`src/rtl/fetch_unit.sv`:
```
// fetch_unit: instruction fetch stage feeding the opcode control decoder.
// Owns the PC and keeps at most one instruction-memory request outstanding.
// A fetched word is held for decode until it is consumed. A branch redirect
// takes priority over everything else; a response that was already in
// flight when the redirect arrived is dropped.
// Optional build macro FETCH_PERF_CNT_EN adds the fetch/stall counters.
module fetch_unit #(
  parameter int                ADDR_W   = 64,
  parameter logic [ADDR_W-1:0] RESET_PC = '0
) (
  input  logic              clk,
  input  logic              rst_n,
  output logic              imem_req_valid,
  input  logic              imem_req_ready,
  output logic [ADDR_W-1:0] imem_addr,
  input  logic              imem_resp_valid,
  input  logic [31:0]       imem_resp_data,
  output logic              instr_valid,
  input  logic              instr_ready,
  output logic [31:0]       instr,
  output logic [ADDR_W-1:0] instr_pc,
  output logic [10:0]       opcode,
  input  logic              redirect_valid,
  input  logic [ADDR_W-1:0] redirect_pc
`ifdef FETCH_PERF_CNT_EN
  ,
  output logic [31:0]       fetch_count,
  output logic [31:0]       stall_count
`endif
);

  typedef enum logic [1:0] {
    S_REQ     = 2'd0,
    S_WAIT    = 2'd1,
    S_DELIVER = 2'd2
  } state_t;

  state_t            state_reg;
  logic [ADDR_W-1:0] pc_reg;
  logic [ADDR_W-1:0] instr_pc_reg;
  logic [31:0]       instr_reg;
  logic              discard_reg;
  logic              req_valid_reg;
  logic              instr_valid_reg;

  logic [ADDR_W-1:0] redirect_target;
  logic              req_fire;

  // Branch targets are word aligned; the low two bits are simply cleared.
  assign redirect_target = redirect_pc & ~ADDR_W'(3);
  assign req_fire        = req_valid_reg & imem_req_ready;

  assign imem_req_valid = req_valid_reg;
  assign imem_addr      = pc_reg;
  assign instr_valid    = instr_valid_reg;
  assign instr          = instr_reg;
  assign instr_pc       = instr_pc_reg;
  assign opcode         = instr_reg[31:21];

  // Fetch FSM: all outputs are registered. The request valid stays low in the
  // first cycle after reset release, so the first request issues one edge later.
  always_ff @(posedge clk or negedge rst_n) begin
    if (!rst_n) begin
      state_reg       <= S_REQ;
      pc_reg          <= RESET_PC;
      instr_pc_reg    <= '0;
      instr_reg       <= '0;
      discard_reg     <= 1'b0;
      req_valid_reg   <= 1'b0;
      instr_valid_reg <= 1'b0;
    end else begin
      case (state_reg)
        S_REQ: begin
          if (req_fire) begin
            // Request accepted; if redirected in the same cycle its data is stale.
            state_reg     <= S_WAIT;
            req_valid_reg <= 1'b0;
            if (redirect_valid) begin
              discard_reg <= 1'b1;
            end
          end else begin
            req_valid_reg <= 1'b1;
          end
          if (redirect_valid) begin
            pc_reg <= redirect_target;
          end
        end
        S_WAIT: begin
          if (imem_resp_valid) begin
            if (discard_reg || redirect_valid) begin
              discard_reg   <= 1'b0;
              state_reg     <= S_REQ;
              req_valid_reg <= 1'b1;
            end else begin
              instr_reg       <= imem_resp_data;
              instr_pc_reg    <= pc_reg;
              instr_valid_reg <= 1'b1;
              state_reg       <= S_DELIVER;
            end
          end else if (redirect_valid) begin
            // Still one response owed by memory; mark it to be dropped.
            discard_reg <= 1'b1;
          end
          if (redirect_valid) begin
            pc_reg <= redirect_target;
          end
        end
        S_DELIVER: begin
          if (redirect_valid) begin
            pc_reg          <= redirect_target;
            instr_valid_reg <= 1'b0;
            req_valid_reg   <= 1'b1;
            state_reg       <= S_REQ;
          end else if (instr_ready) begin
            pc_reg          <= pc_reg + ADDR_W'(4);
            instr_valid_reg <= 1'b0;
            req_valid_reg   <= 1'b1;
            state_reg       <= S_REQ;
          end
        end
        default: begin
          state_reg       <= S_REQ;
          req_valid_reg   <= 1'b0;
          instr_valid_reg <= 1'b0;
          discard_reg     <= 1'b0;
        end
      endcase
    end
  end

`ifdef FETCH_PERF_CNT_EN
  logic fetch_event;
  logic stall_event;

  assign fetch_event = instr_valid_reg & instr_ready;
  assign stall_event = ((state_reg == S_REQ)  & ~imem_req_ready) |
                       ((state_reg == S_WAIT) & ~imem_resp_valid);

  // Saturating performance counters for delivered instructions and stall cycles.
  always_ff @(posedge clk or negedge rst_n) begin
    if (!rst_n) begin
      fetch_count <= '0;
      stall_count <= '0;
    end else begin
      if (fetch_event && (fetch_count != 32'hFFFF_FFFF)) begin
        fetch_count <= fetch_count + 32'd1;
      end
      if (stall_event && (stall_count != 32'hFFFF_FFFF)) begin
        stall_count <= stall_count + 32'd1;
      end
    end
  end
`endif

endmodule
```
`config.mk`:
```
export PLATFORM = asap7
export DESIGN_NAME = fetch_unit
export DESIGN_NICKNAME = d
export VERILOG_FILES = /design/src/rtl/fetch_unit.sv
export SDC_FILE = /design/constraint.sdc
export NUM_CORES = 1
export LEC_CHECK = 0
export ABC_AREA = 1
export BUFFER_PORTS_ARGS = -buffer_cell BUFx2_ASAP7_75t_R
export CAP_MARGIN = 0
export CORE_ASPECT_RATIO = 0.75
export CORE_UTILIZATION = 40
export CORNER = BC
export CTS_CLUSTER_SIZE = 25
export DETAILED_ROUTE_END_ITERATION = 7
export PLACE_DENSITY_LB_ADDON = 0.2
export REMOVE_ABC_BUFFERS = 1
export SLEW_MARGIN = 10
export SYNTH_ARGS = -nofsm -noshare
export SYNTH_HDL_FRONTEND = slang
export SYNTH_SLANG_ARGS = --single-unit
```
`constraint.sdc`:
```
# times in ps, capacitances in fF
create_clock -name clk -period 220 [get_ports clk]
set_input_delay 0 -clock clk [delete_from_list [all_inputs] [get_ports clk]]
set_output_delay 0 -clock clk [all_outputs]
set_load 5 [all_outputs]
```
`asap7_excerpts/config.mk`:
```
# From asap7/config.mk (excerpt)
# The design's config.mk overrides what is set with ?=.
export DONT_USE_CELLS          = *x1p*_ASAP7* *xp*_ASAP7*
export DONT_USE_CELLS          += SDF* ICG*
export IO_PLACER_H             ?= M4
export IO_PLACER_V             ?= M5
export MIN_ROUTING_LAYER       ?= M2
export MIN_CLK_ROUTING_LAYER   ?= M4
export MAX_ROUTING_LAYER       ?= M7
```
`asap7_excerpts/tech.lef`:
```
# From asap7/lef/asap7_tech_1x_201209.lef (excerpt)
LAYER M1
  TYPE ROUTING ;
  DIRECTION VERTICAL ;
  PITCH 0.036 ;
  WIDTH 0.018 ;
END M1
LAYER M2
  TYPE ROUTING ;
  DIRECTION HORIZONTAL ;
  WIDTH 0.018 ;
  PITCH 0.045 0.036 ;
END M2
LAYER M3
  TYPE ROUTING ;
  DIRECTION VERTICAL ;
  PITCH 0.036 ;
  WIDTH 0.018 ;
END M3
LAYER M4
  TYPE ROUTING ;
  DIRECTION HORIZONTAL ;
  PITCH 0.048 ;
  WIDTH 0.024 ;
END M4
LAYER M5
  TYPE ROUTING ;
  DIRECTION VERTICAL ;
  PITCH 0.048 ;
  WIDTH 0.024 ;
END M5
LAYER M6
  TYPE ROUTING ;
  DIRECTION HORIZONTAL ;
  PITCH 0.064 ;
  WIDTH 0.032 ;
END M6
LAYER M7
  TYPE ROUTING ;
  DIRECTION VERTICAL ;
  PITCH 0.064 ;
  WIDTH 0.032 ;
  TYPE ROUTING ;
  DIRECTION VERTICAL ;
END M7
# From asap7/lef/asap7sc7p5t_28_R_1x_220121a.lef (excerpt)
SITE asap7sc7p5t
  CLASS CORE ;
  SIZE 0.054 BY 0.270 ;
END asap7sc7p5t
```
`asap7_excerpts/setRC.tcl`:
```
# From asap7/setRC.tcl (excerpt)
# Resistance in kohm and capacitance in fF, per um of wire. Final timing uses extracted values instead.
set_layer_rc -layer M2 -resistance 4.62311E-02 -capacitance 1.84542E-01
set_layer_rc -layer M3 -resistance 3.63251E-02 -capacitance 1.53955E-01
set_layer_rc -layer M4 -resistance 2.03083E-02 -capacitance 1.89434E-01
set_layer_rc -layer M5 -resistance 1.93005E-02 -capacitance 1.71593E-01
set_layer_rc -layer M6 -resistance 1.18619E-02 -capacitance 1.76146E-01
set_layer_rc -layer M7 -resistance 1.25311E-02 -capacitance 1.47030E-01
set_wire_rc -signal -resistance 3.23151E-02 -capacitance 1.73323E-01
set_wire_rc -clock -resistance 5.13971E-02 -capacitance 1.44549E-01
```
`asap7_excerpts/cells.lib`:
```
/* Excerpt of the cell library that the flow read, with its values unchanged. Cells: for some kinds
   of gate, the type with the most instances after synthesis (run 1). Some cells of the worst setup
   path after synthesis (run 1) are included. Some of that path's arcs have their delay table, with
   only the index points near the path's slews and loads. Units and nominal conditions, the same in
   each file, are given once. Everything else is left out. */
/* asap7/lib/NLDM/asap7sc7p5t_INVBUF_RVT_FF_nldm_220122.lib.gz */
library (asap7sc7p5t_INVBUF_RVT_FF_nldm_211120) {
  delay_model : table_lookup;
  capacitive_load_unit (1,ff);
  leakage_power_unit : "1pW";
  time_unit : "1ps";
  voltage_unit : "1V";
  nom_temperature : 0;
  nom_voltage : 0.77;
  operating_conditions (PVT_0P77V_0C) {
    process : 1;
    temperature : 0;
    voltage : 0.77;
  }
  cell (INVx1_ASAP7_75t_R) {
    area : 0.04374;
    leakage_power () {
      value : 32.6162;
    }
    pin (Y) {
      direction : output;
      function : "!A";
    }
    pin (A) {
      direction : input;
      capacitance : 0.683716;
      rise_capacitance : 0.683678;
      fall_capacitance : 0.683716;
    }
  }
}
/* asap7/lib/NLDM/asap7sc7p5t_SIMPLE_RVT_FF_nldm_211120.lib.gz */
library (asap7sc7p5t_SIMPLE_RVT_FF_nldm_250407) {
  lu_table_template (delay_template_7x7) {
    variable_1 : input_net_transition;
    variable_2 : total_output_net_capacitance;
  }
  cell (NAND2x2_ASAP7_75t_R) {
    area : 0.1458;
    pin (Y) {
      direction : output;
      function : "(!A) + (!B)";
      timing () {
        related_pin : "A";
        timing_sense : negative_unate;
        timing_type : combinational;
        cell_rise (delay_template_7x7) {
          index_1 ("10, 20, 40");
          index_2 ("1.44, 2.88, 5.76");
          values ( \
            "9.34862, 11.3785, 15.3199", \
            "12.2252, 14.6549, 18.7669", \
            "16.3774, 19.5022, 24.8643" \
          );
        }
      }
    }
    pin (A) {
      direction : input;
      capacitance : 2.09909;
      rise_capacitance : 2.09909;
      fall_capacitance : 2.03619;
    }
    pin (B) {
      direction : input;
      capacitance : 2.22176;
      rise_capacitance : 2.21795;
      fall_capacitance : 2.22176;
    }
  }
  cell (NOR2x1_ASAP7_75t_R) {
    area : 0.08748;
    cell_leakage_power : 45.8729;
    leakage_power () {
      value : 45.8729;
    }
    pin (Y) {
      direction : output;
      function : "(!A * !B)";
      timing () {
        related_pin : "B";
        timing_sense : negative_unate;
        timing_type : combinational;
        cell_fall (delay_template_7x7) {
          index_1 ("5, 10");
          index_2 ("0.72, 1.44, 2.88");
          values ( \
            "5.76459, 7.58798, 11.061", \
            "7.09374, 9.07232, 12.5792" \
          );
        }
      }
    }
    pin (A) {
      direction : input;
      capacitance : 1.08944;
      rise_capacitance : 1.05275;
      fall_capacitance : 1.08944;
    }
    pin (B) {
      direction : input;
      capacitance : 1.10419;
      rise_capacitance : 1.10419;
      fall_capacitance : 1.10223;
    }
  }
  cell (XOR2x2_ASAP7_75t_R) {
    area : 0.16038;
    pin (Y) {
      direction : output;
      function : "(A * !B) + (!A * B)";
      timing () {
        related_pin : "A";
        timing_sense : non_unate;
        timing_type : combinational;
        cell_rise (delay_template_7x7) {
          index_1 ("10, 20");
          index_2 ("1.44, 2.88");
          values ( \
            "24.9618, 27.5928", \
            "27.5547, 30.1879" \
          );
        }
      }
    }
    pin (A) {
      direction : input;
      capacitance : 0.995826;
      rise_capacitance : 0.918719;
      fall_capacitance : 0.995826;
    }
    pin (B) {
      direction : input;
      capacitance : 1.08174;
      rise_capacitance : 1.08174;
      fall_capacitance : 1.0752;
    }
  }
}
/* asap7/lib/NLDM/asap7sc7p5t_SEQ_RVT_FF_nldm_220123.lib */
library (asap7sc7p5t_SEQ_RVT_FF_nldm_220123) {
  lu_table_template (delay_template_7x7) {
    variable_1 : input_net_transition;
    variable_2 : total_output_net_capacitance;
  }
  cell (DFFASRHQNx1_ASAP7_75t_R) {
    area : 0.37908;
    leakage_power () {
      value : 190.671;
    }
    pin (QN) {
      direction : output;
      function : "IQN";
      timing () {
        related_pin : "CLK";
        timing_sense : non_unate;
        timing_type : rising_edge;
        cell_rise (delay_template_7x7) {
          index_1 ("5, 10, 20");
          index_2 ("2.88, 5.76, 11.52");
          values ( \
            "46.3054, 55.9834, 72.4464", \
            "47.8334, 57.5094, 74.0094", \
            "50.5411, 60.2201, 76.7139" \
          );
        }
      }
    }
    pin (CLK) {
      direction : input;
      capacitance : 0.503152;
      rise_capacitance : 0.503152;
      fall_capacitance : 0.502958;
    }
    pin (D) {
      direction : input;
      capacitance : 0.623429;
      rise_capacitance : 0.623429;
      fall_capacitance : 0.620511;
    }
    pin (RESETN) {
      direction : input;
      capacitance : 0.802909;
      rise_capacitance : 0.802909;
      fall_capacitance : 0.800303;
    }
    pin (SETN) {
      direction : input;
      capacitance : 1.16446;
      rise_capacitance : 1.16211;
      fall_capacitance : 1.16446;
    }
    ff (IQN,IQNN) {
      clear : "!SETN";
      clocked_on : "CLK";
      next_state : "!D";
      preset : "!RESETN";
    }
  }
}
```
# The excerpt's cells in the synthesized netlist (run 1)
[synth_cells_by_type]
columns = ["cell", "n", "area_um2"]
rows = [
  ["NOR2x1", 203, 17.758],
  ["INVx1", 190, 8.311],
  ["DFFASRHQNx1", 161, 61.032],
  ["NAND2x2", 7, 1.021],
  ["XOR2x2", 1, 0.160],
  ["types not in the excerpt (24)", 654, 63.365],
  ["all cells", 1216, 151.647],
]

# Slew, load and delay along the worst setup path after synthesis (run 1)
# No wires, ideal clock.
[synth_launch]
kind = "register to register"
launch_clock_arrival_ps = 0.0
[synth_path_arcs]
columns = ["cell", "pins", "edge_in_out", "input_slew_ps", "load_cap_fF", "cell_delay_ps"]
rows = [
  ["DFFASRHQNx1", "CLK->QN", "rise->rise", 0.0, 5.41, 53.3],
  ["NOR2x1", "A->Y", "rise->fall", 41.8, 2.22, 19.8],
  ["NAND2x2", "B->Y", "fall->rise", 22.7, 7.60, 20.7],
  ["NOR2x2", "A->Y", "rise->fall", 29.8, 9.44, 24.1],
  ["NAND2x2", "A->Y", "fall->rise", 31.5, 4.39, 20.0],
  ["NOR2x2", "A->Y", "rise->fall", 23.4, 5.07, 16.7],
  ["XOR2x2", "A->Y", "fall->rise", 20.0, 1.10, 26.9],
  ["NOR2x1", "B->Y", "rise->fall", 8.7, 1.08, 7.7],
  ["OAI21x1", "A2->Y", "fall->rise", 11.9, 0.62, 8.9],
]
[synth_path_end]
arrival_time_ps = 198.1
required_ps = 204.9
slack_ps = 6.7

==> results of run 1 <==
==> critical path: cells and delay by family, from the launching register on <==
family	cells	cell delay (ps)
DFF	1	47
and+or+nand+nor	1	10
AOI/OAI and AO/OA	3	37
buffers and inverters	5	79
==> logic make-up after synthesis <==
kind of cell | count (synthesis)
AOI/OAI and AO/OA | 301
xor gates and xnor gates | 1
buffers and inverters | 272
DFF | 161
other | 2
and+or+nand+nor | 479
==> layer usage <==
metal,share of wire,vias up,routed length [µm]
M5,0.039,2,177
M2,0.40,7564,1790
M1,-,5323,-
M6,0.00044,0,2
M4,0.11,199,492
M3,0.45,1007,2060
M7,0,-,0
==> layout make-up <==
class | count | area, µm² | share of cell area
Timing Repair Buffer | 763 | 58.1 | 0.262
Inverter | 193 | 8.53 | 0.0385
Tie cell | 165 | 7.22 | 0.0326
Sequential cell | 161 | 61.0 | 0.276
Tap cell | 124 | 3.62 | 0.0163
Multi-Input combinational cell | 781 | 76.0 | 0.343
Clock inverter | 6 | 0.539 | 0.00244
Clock buffer | 25 | 6.52 | 0.0294
==> synth_stat cells <==
cell type and count:
INVx1 190, OR2x2 2, BUFx4f 8, BUFx5 1, NOR2x1 203, BUFx6f 4
BUFx3 2, NAND3x1 14, AND2x2 42, AOI21x1 34, AO22x1 7, AND3x1 39
DFFASRHQNx1 161, NAND2x1 159, AO32x1 1, NOR2x2 12, TIELOx1 1, INVx2 3
OA21x2 29, AO21x1 125, OAI22x1 1, OR3x1 1, AOI22x1 6, BUFx2 64
TIEHIx1 1, NAND2x2 7, OA22x2 1, OAI21x1 97, XOR2x2 1
==> metrics by stage <==
stage | total power, mW | setup slack, ps
2_1_floorplan | 4.28 | -414
6_report | 6.77 | -1.19
5_1_grt | 6.97 | -1.53
3_5_place_dp | 5.15 | 4.67
4_1_cts | 6.70 | 1.32
3_3_place_gp | 5.14 | 3.03
==> how the worst max path moves through the flow <==
stage	from	to	slack, ps	cells after the start
after floorplan	state_reg[1]	imem_addr[15]	-414	6
after global placement	imem_addr[31]	imem_addr[46]	3	8
after detailed placement	imem_addr[3]	imem_addr[34]	5	8
after CTS	imem_addr[32]	imem_addr[46]	1	8
after global routing	state_reg[1]	imem_addr[45]	-2	9
final	state_reg[1]	imem_addr[43]	-1	9
==> power groups by stage <==
| stage | Clock [mW] | Sequential (mW) | Combinational, mW |
|---|---|---|---|
| floorplan | 0 | 1.99 | 2.30 |
| global placement | 0 | 1.98 | 3.16 |
| CTS | 1.36 | 1.96 | 3.37 |
| finish | 1.35 | 1.96 | 3.46 |
| global route | 1.40 | 1.98 | 3.59 |
| detailed placement | 0 | 1.98 | 3.16 |
==> repair_timing <==
item | in CTS | in global routing
hold buffers | 360 | 45
endpoints found under the hold margin | 209 | 45
gates resized for setup | 0 | 15
cloned | 0 | 0
pin swaps | 0 | 8
setup buffers | 2 | 20
endpoints found under the setup margin | 2 | 66
==> key figures, run 1 <==
Routing
  • Drt drc: 0
  • Final antenna-violating net count: 0
  • Vias per cell: 6.35
  • Vias: 14,095
  • Routed wire per std cell: 2.04 µm
  • 1st-iter DRT viols: 256
  • TritonRoute pass-1 iters: 4
  • Final WL: 4.52 mm

Placement
  • GPL Wtd Cong: 0.590
  • Placed wire-length estimate: 3.29 mm
  • DP Area: 183 µm²
  • Placed insts: 1,762
  • PortBufs: 268

Timing
  • Relative slew margins: 0.596
  • Fin. max-slew vios: 0
  • Worst slew pin tran: 129 ps
  • Fmax: 4520 MHz
  • Period utilisation layout: 1.01
  • Hold Slack: 1.80 ps
  • Worst Slack Setup Final: -1.19 ps
  • Setup TNS: -1.90 ps
  • RSZ-0062 raised after global routing: true
  • Setup violators final: 2
  • Fin. Hold Viols: 0
  • Tmin final: 221 ps
  • Clk_skew: 6.94 ps

Synthesis
  • Synth Register Bits: 161
  • Largest cells by area after synthesis: DFFASRHQNx1 40%, NOR2x1 12%, NAND2x1 9.2%
  • Xor/xnor cell area share of the yosys netlist: 0.00106
  • Sequential share of the synthesized area: 0.402
  • Adder-cell share of the synthesized area: 0
  • Dominant cell type by area after synthesis: DFFASRHQNx1
  • Area fraction in compound gates after synthesis: 0.207
  • Synth Area per Inst: 0.125 µm²
  • Mapped cell area: 152 µm²
  • Largest family of logic cells by synthesized area: simple AND/OR/NAND/NOR gates
  • Yosys top cell area share: 0.402
  • Simple-gate portion of the synthesized area: 0.290
  • Cells after Synth: 1,216
  • Ys Warns: 1
  • Cell variety after synth: 29

Global routing
  • First-pass GRT wire length: 6.74 mm
  • Total GRT Usage: 0.116
  • Top Usage Layer GRT: M2
  • Largest net degree at the start of global routing: 37
  • M4 Use GR: 0.0387
  • Vias in the first global route: 12,564
  • Grt M2 use: 0.293
  • Gr ovfl total: 0
  • GRT M3 Usage: 0.214

Clocking
  • CTS Sinks: 161
  • Maximum buffer depth of the clock tree: 2
  • H-tree levels: 4
  • Root buf cell: BUFx8
  • Worst-Skew Late Latency: 63 ps
  • Number of CTS-inserted buffers: 17
  • CTS tree: built
  • Reg clk slew, reported paths: 12 ps

Power
  • Clock power share: 0.200
  • Logic pwr share: 0.511
  • P per Cell Area: 30,600 nW/µm²
  • Peak supply drop: 0.0154 V
  • Sw frac: 0.430
  • Static leakage: 113 nW
  • Reg power frac: 0.289
  • Switching Power: 2.91 mW
  • Int Power: 3.86 mW

Cells and area
  • Area grow syn2layout: 46.1%
  • Fill count: 2,018
  • Util after Layout: 0.591
  • NumNets Final: 2,184
  • Fraction of layout cells with a size suffix above 1: 0.430
  • Final Instance Area: 222 µm²
  • Most frequent cells in the layout: 672 x BUFx2, 200 x NOR2x1, 187 x INVx1
  • Non-Filler Instances: 2,218
  • Number of diodes: 0
  • Commonest non-fill, non-tap cell in the layout: BUFx2

Worst setup path
  • CP peak stage delay: 47 ps
  • Required time worst endpoint: 264 ps
  • Slowest CP cell: DFFASRHQNx1
  • Cells on worst reg2reg path: 9
  • CP arrival: 265 ps
  • CP Cell Sequence: INVx2 > NAND2x2 > INVx2 > AOI22x1 > INVx2 > BUFx10 > OAI21x1 > BUFx2 > OAI21x1
  • R2r startpoint: state_reg[1]
  • Setup crit start kind: flip-flop
  • Register-to-Register Setup Slack: -1 ps
  • Crit Path Category: reg -> reg
  • Worst setup EP type: flip-flop
  • Worst R2R End: imem_addr[43]
  • Worst-path fanout max: 32
  • Most numerous cell on the critical path: INVx2

Status
  • Failing checks: negative setup slack
  • Run status: complete, but fails checks

Flow run
  • Max-cap violations: 0

Min path
  • Hold depth: 6
  • Hold EP: imem_addr[21]
  • Worst hold path type: in -> reg
  • Hold_sp: redirect_pc[21]

Floorplan
  • Ports: 275
  • Die width: 24.5 µm
  • Starting Density: 0.404
  • Die area: 462 µm²
  • Site row count: 62
  • Core box area: 375 µm²
  • Die Y: 18.9 µm
Power figures use the tool's default switching activity.
==> inputs of run 2 (changes only) <==
- CELL_PAD_IN_SITES_DETAIL_PLACEMENT: default -> 0
- CELL_PAD_IN_SITES_GLOBAL_PLACEMENT: default -> 1
- CORE_ASPECT_RATIO: 0.75 -> 2
==> run 2 against run 1 <==
The flow finishes with violations (negative hold slack); cell count increased by 3.8%; largest cell class unchanged; global-route usage decreased by 0.19 points; sequential share of layout area decreased by 0.54 points; clock skew increased by 3.5 ps; routed wire length decreased by 1.1%; largest power group unchanged; via count decreased by 4.0%; clock power about the same; critical path depth decreased by 1; fmax increased by 1.5%.
==> key figures, run 2 (synthesized netlist as in run 1, its figures left out) <==
Placement
  • Placed wire-length estimate: 3.30 mm
  • PortBufs: 268
  • Placed insts: 1,828
  • GPL Wtd Cong: 0.587

Clocking
  • Maximum buffer depth of the clock tree: 2
  • Number of CTS-inserted buffers: 17
  • Worst-Skew Late Latency: 66 ps
  • Reg clk slew, reported paths: 12 ps
  • CTS Sinks: 161
  • Root buf cell: BUFx8
  • CTS tree: built
  • H-tree levels: 4

Timing
  • Fin. max-slew vios: 0
  • Clk_skew: 10.5 ps
  • Relative slew margins: 0.611
  • RSZ-0062 raised after global routing: true
  • Period utilisation layout: 0.990
  • Worst slew pin tran: 125 ps
  • Setup violators final: 0
  • Tmin final: 218 ps
  • Fmax: 4590 MHz
  • Hold Slack: -7.16 ps
  • Fin. Hold Viols: 5

Global routing
  • Vias in the first global route: 13,023
  • Gr ovfl total: 0
  • Largest net degree at the start of global routing: 57
  • Total GRT Usage: 0.114
  • First-pass GRT wire length: 6.70 mm

Routing
  • Final WL: 4.47 mm
  • Top Layer Used: M5
  • Routed wl M3: 2.53 mm
  • 1st-iter DRT viols: 193
  • Drt drc: 0
  • Routed wire per std cell: 1.94 µm
  • TritonRoute pass-1 iters: 4
  • Vias: 13,526
  • Wire length on M4: 374 µm
  • Final antenna-violating net count: 0
  • Vias per cell: 5.87
  • DRT M2 WL: 1.44 mm

Floorplan
  • Starting Density: 0.405
  • Die area: 466 µm²
  • Ports: 275
  • Core box area: 374 µm²
  • Site row count: 101
  • Die Y: 29.5 µm
  • Die width: 15.8 µm

Flow run
  • Max-cap violations: 0

Cells and area
  • Commonest non-fill, non-tap cell in the layout: BUFx2
  • Area grow syn2layout: 49.0%
  • Fraction of layout cells with a size suffix above 1: 0.434
  • Reg area: 61.0 µm²
  • NumNets Final: 2,190
  • Fill count: 2,113
  • Multi-input gate area: 76.2 µm²
  • Most frequent cells in the layout: 675 x BUFx2, 201 x NOR2x1, 187 x INVx1
  • Non-Filler Instances: 2,303
  • Number of diodes: 0

Status
  • Run status: complete, but fails checks
  • Failing checks: negative hold slack

Min path
  • Worst hold path type: in -> async

Worst setup path
  • CP arrival: 276 ps
  • Worst setup EP type: flip-flop
  • Register-to-Register Setup Slack: 2 ps
  • Worst-path fanout max: 56
  • Setup crit start kind: flip-flop
  • Crit Path Category: reg -> reg
  • Required time worst endpoint: 278 ps

Power
  • Static leakage: 115 nW
  • Peak supply drop: 0.00942 V
  • Total power draw: 6.79 mW
  • P per Cell Area: 30,000 nW/µm²
run 2: cell count changes in the layout (fill, tap and decap cells not counted), moves of 3 or more:
| cell | before | now |
|---|---|---|
| BUFx3 | 77 | 74 |
| INVx3 | 0 | 3 |
| BUFx12f | 1 | 5 |
| INVx4 | 5 | 2 |
| BUFx2 | 672 | 675 |
run 2: area by class of cell:
class                      instances  area share
timing repair buffer             769       0.264
inverter                         193      0.0377
tap                              202      0.0261
tie                              165      0.0319
clock inverter                     9     0.00574
clock buffer                      23      0.0275
sequential                       161       0.270
multi-input combinational        781       0.337
run 2: final timing paths:
path,endpoint,from,depth (start not counted)
max in group asynchronous,imem_addr[5],rst_n,6
max reg2reg,imem_addr[31],state_reg[1],8
max,imem_addr[31],state_reg[1],8
min,instr[17],rst_n,5
min in group clk,imem_addr[3],redirect_pc[3],7
min reg2reg,imem_addr[10],imem_addr[10],1
run 2: worst max-delay path: stages, from the launching register on:
cell         delay [ps]
DFFASRHQNx1          46
INVx2                16
NAND2x2              10
INVx2                 8
AOI22x1              15
BUFx24               29
AND2x2               33
AO21x1               16
BUFx2                13
run 2: report_power, final:
group	leakage [nW]	internal [mW]	switching (mW)
clock	6.81	0.831	0.521
combinational	89.7	1.38	2.08
sequential	18.4	1.65	0.325
total	115	3.86	2.92
run 2: per-layer routing:
layer | up-vias | track usage
M6 | 0 | 0
M1 | 5336 | -
M4 | 116 | 0.0298
M7 | - | 0
M2 | 7374 | 0.219
M5 | 0 | 0.0270
M3 | 700 | 0.273
run 2: per-stage QoR:
step | hold slack (ps) | setup TNS, ps | util | cell area [µm²] | worst slack [ps]
after floorplan | -16.9 | -41518 | - | 152 | -414
after detailed placement | 13.5 | 0 | 0.492 | 184 | 6.00
final | -7.16 | 0 | 0.604 | 226 | 2.15
after global routing | 0.119 | -18.0 | 0.604 | 226 | -2.07
after global placement | 11.8 | 0 | 0.492 | 184 | 8.25
after CTS | -6.45 | -0.712 | 0.585 | 219 | -0.712
run 2: repair_timing:
| item | CTS | global route |
|---|---|---|
| setup buffers | 1 | 34 |
| gates cloned | 0 | 2 |
| resized for setup | 0 | 27 |
| endpoints found under the hold margin | 188 | 34 |
| hold buffers | 373 | 34 |
| endpoints found under the setup margin | 4 | 64 |
| pin swaps | 1 | 18 |
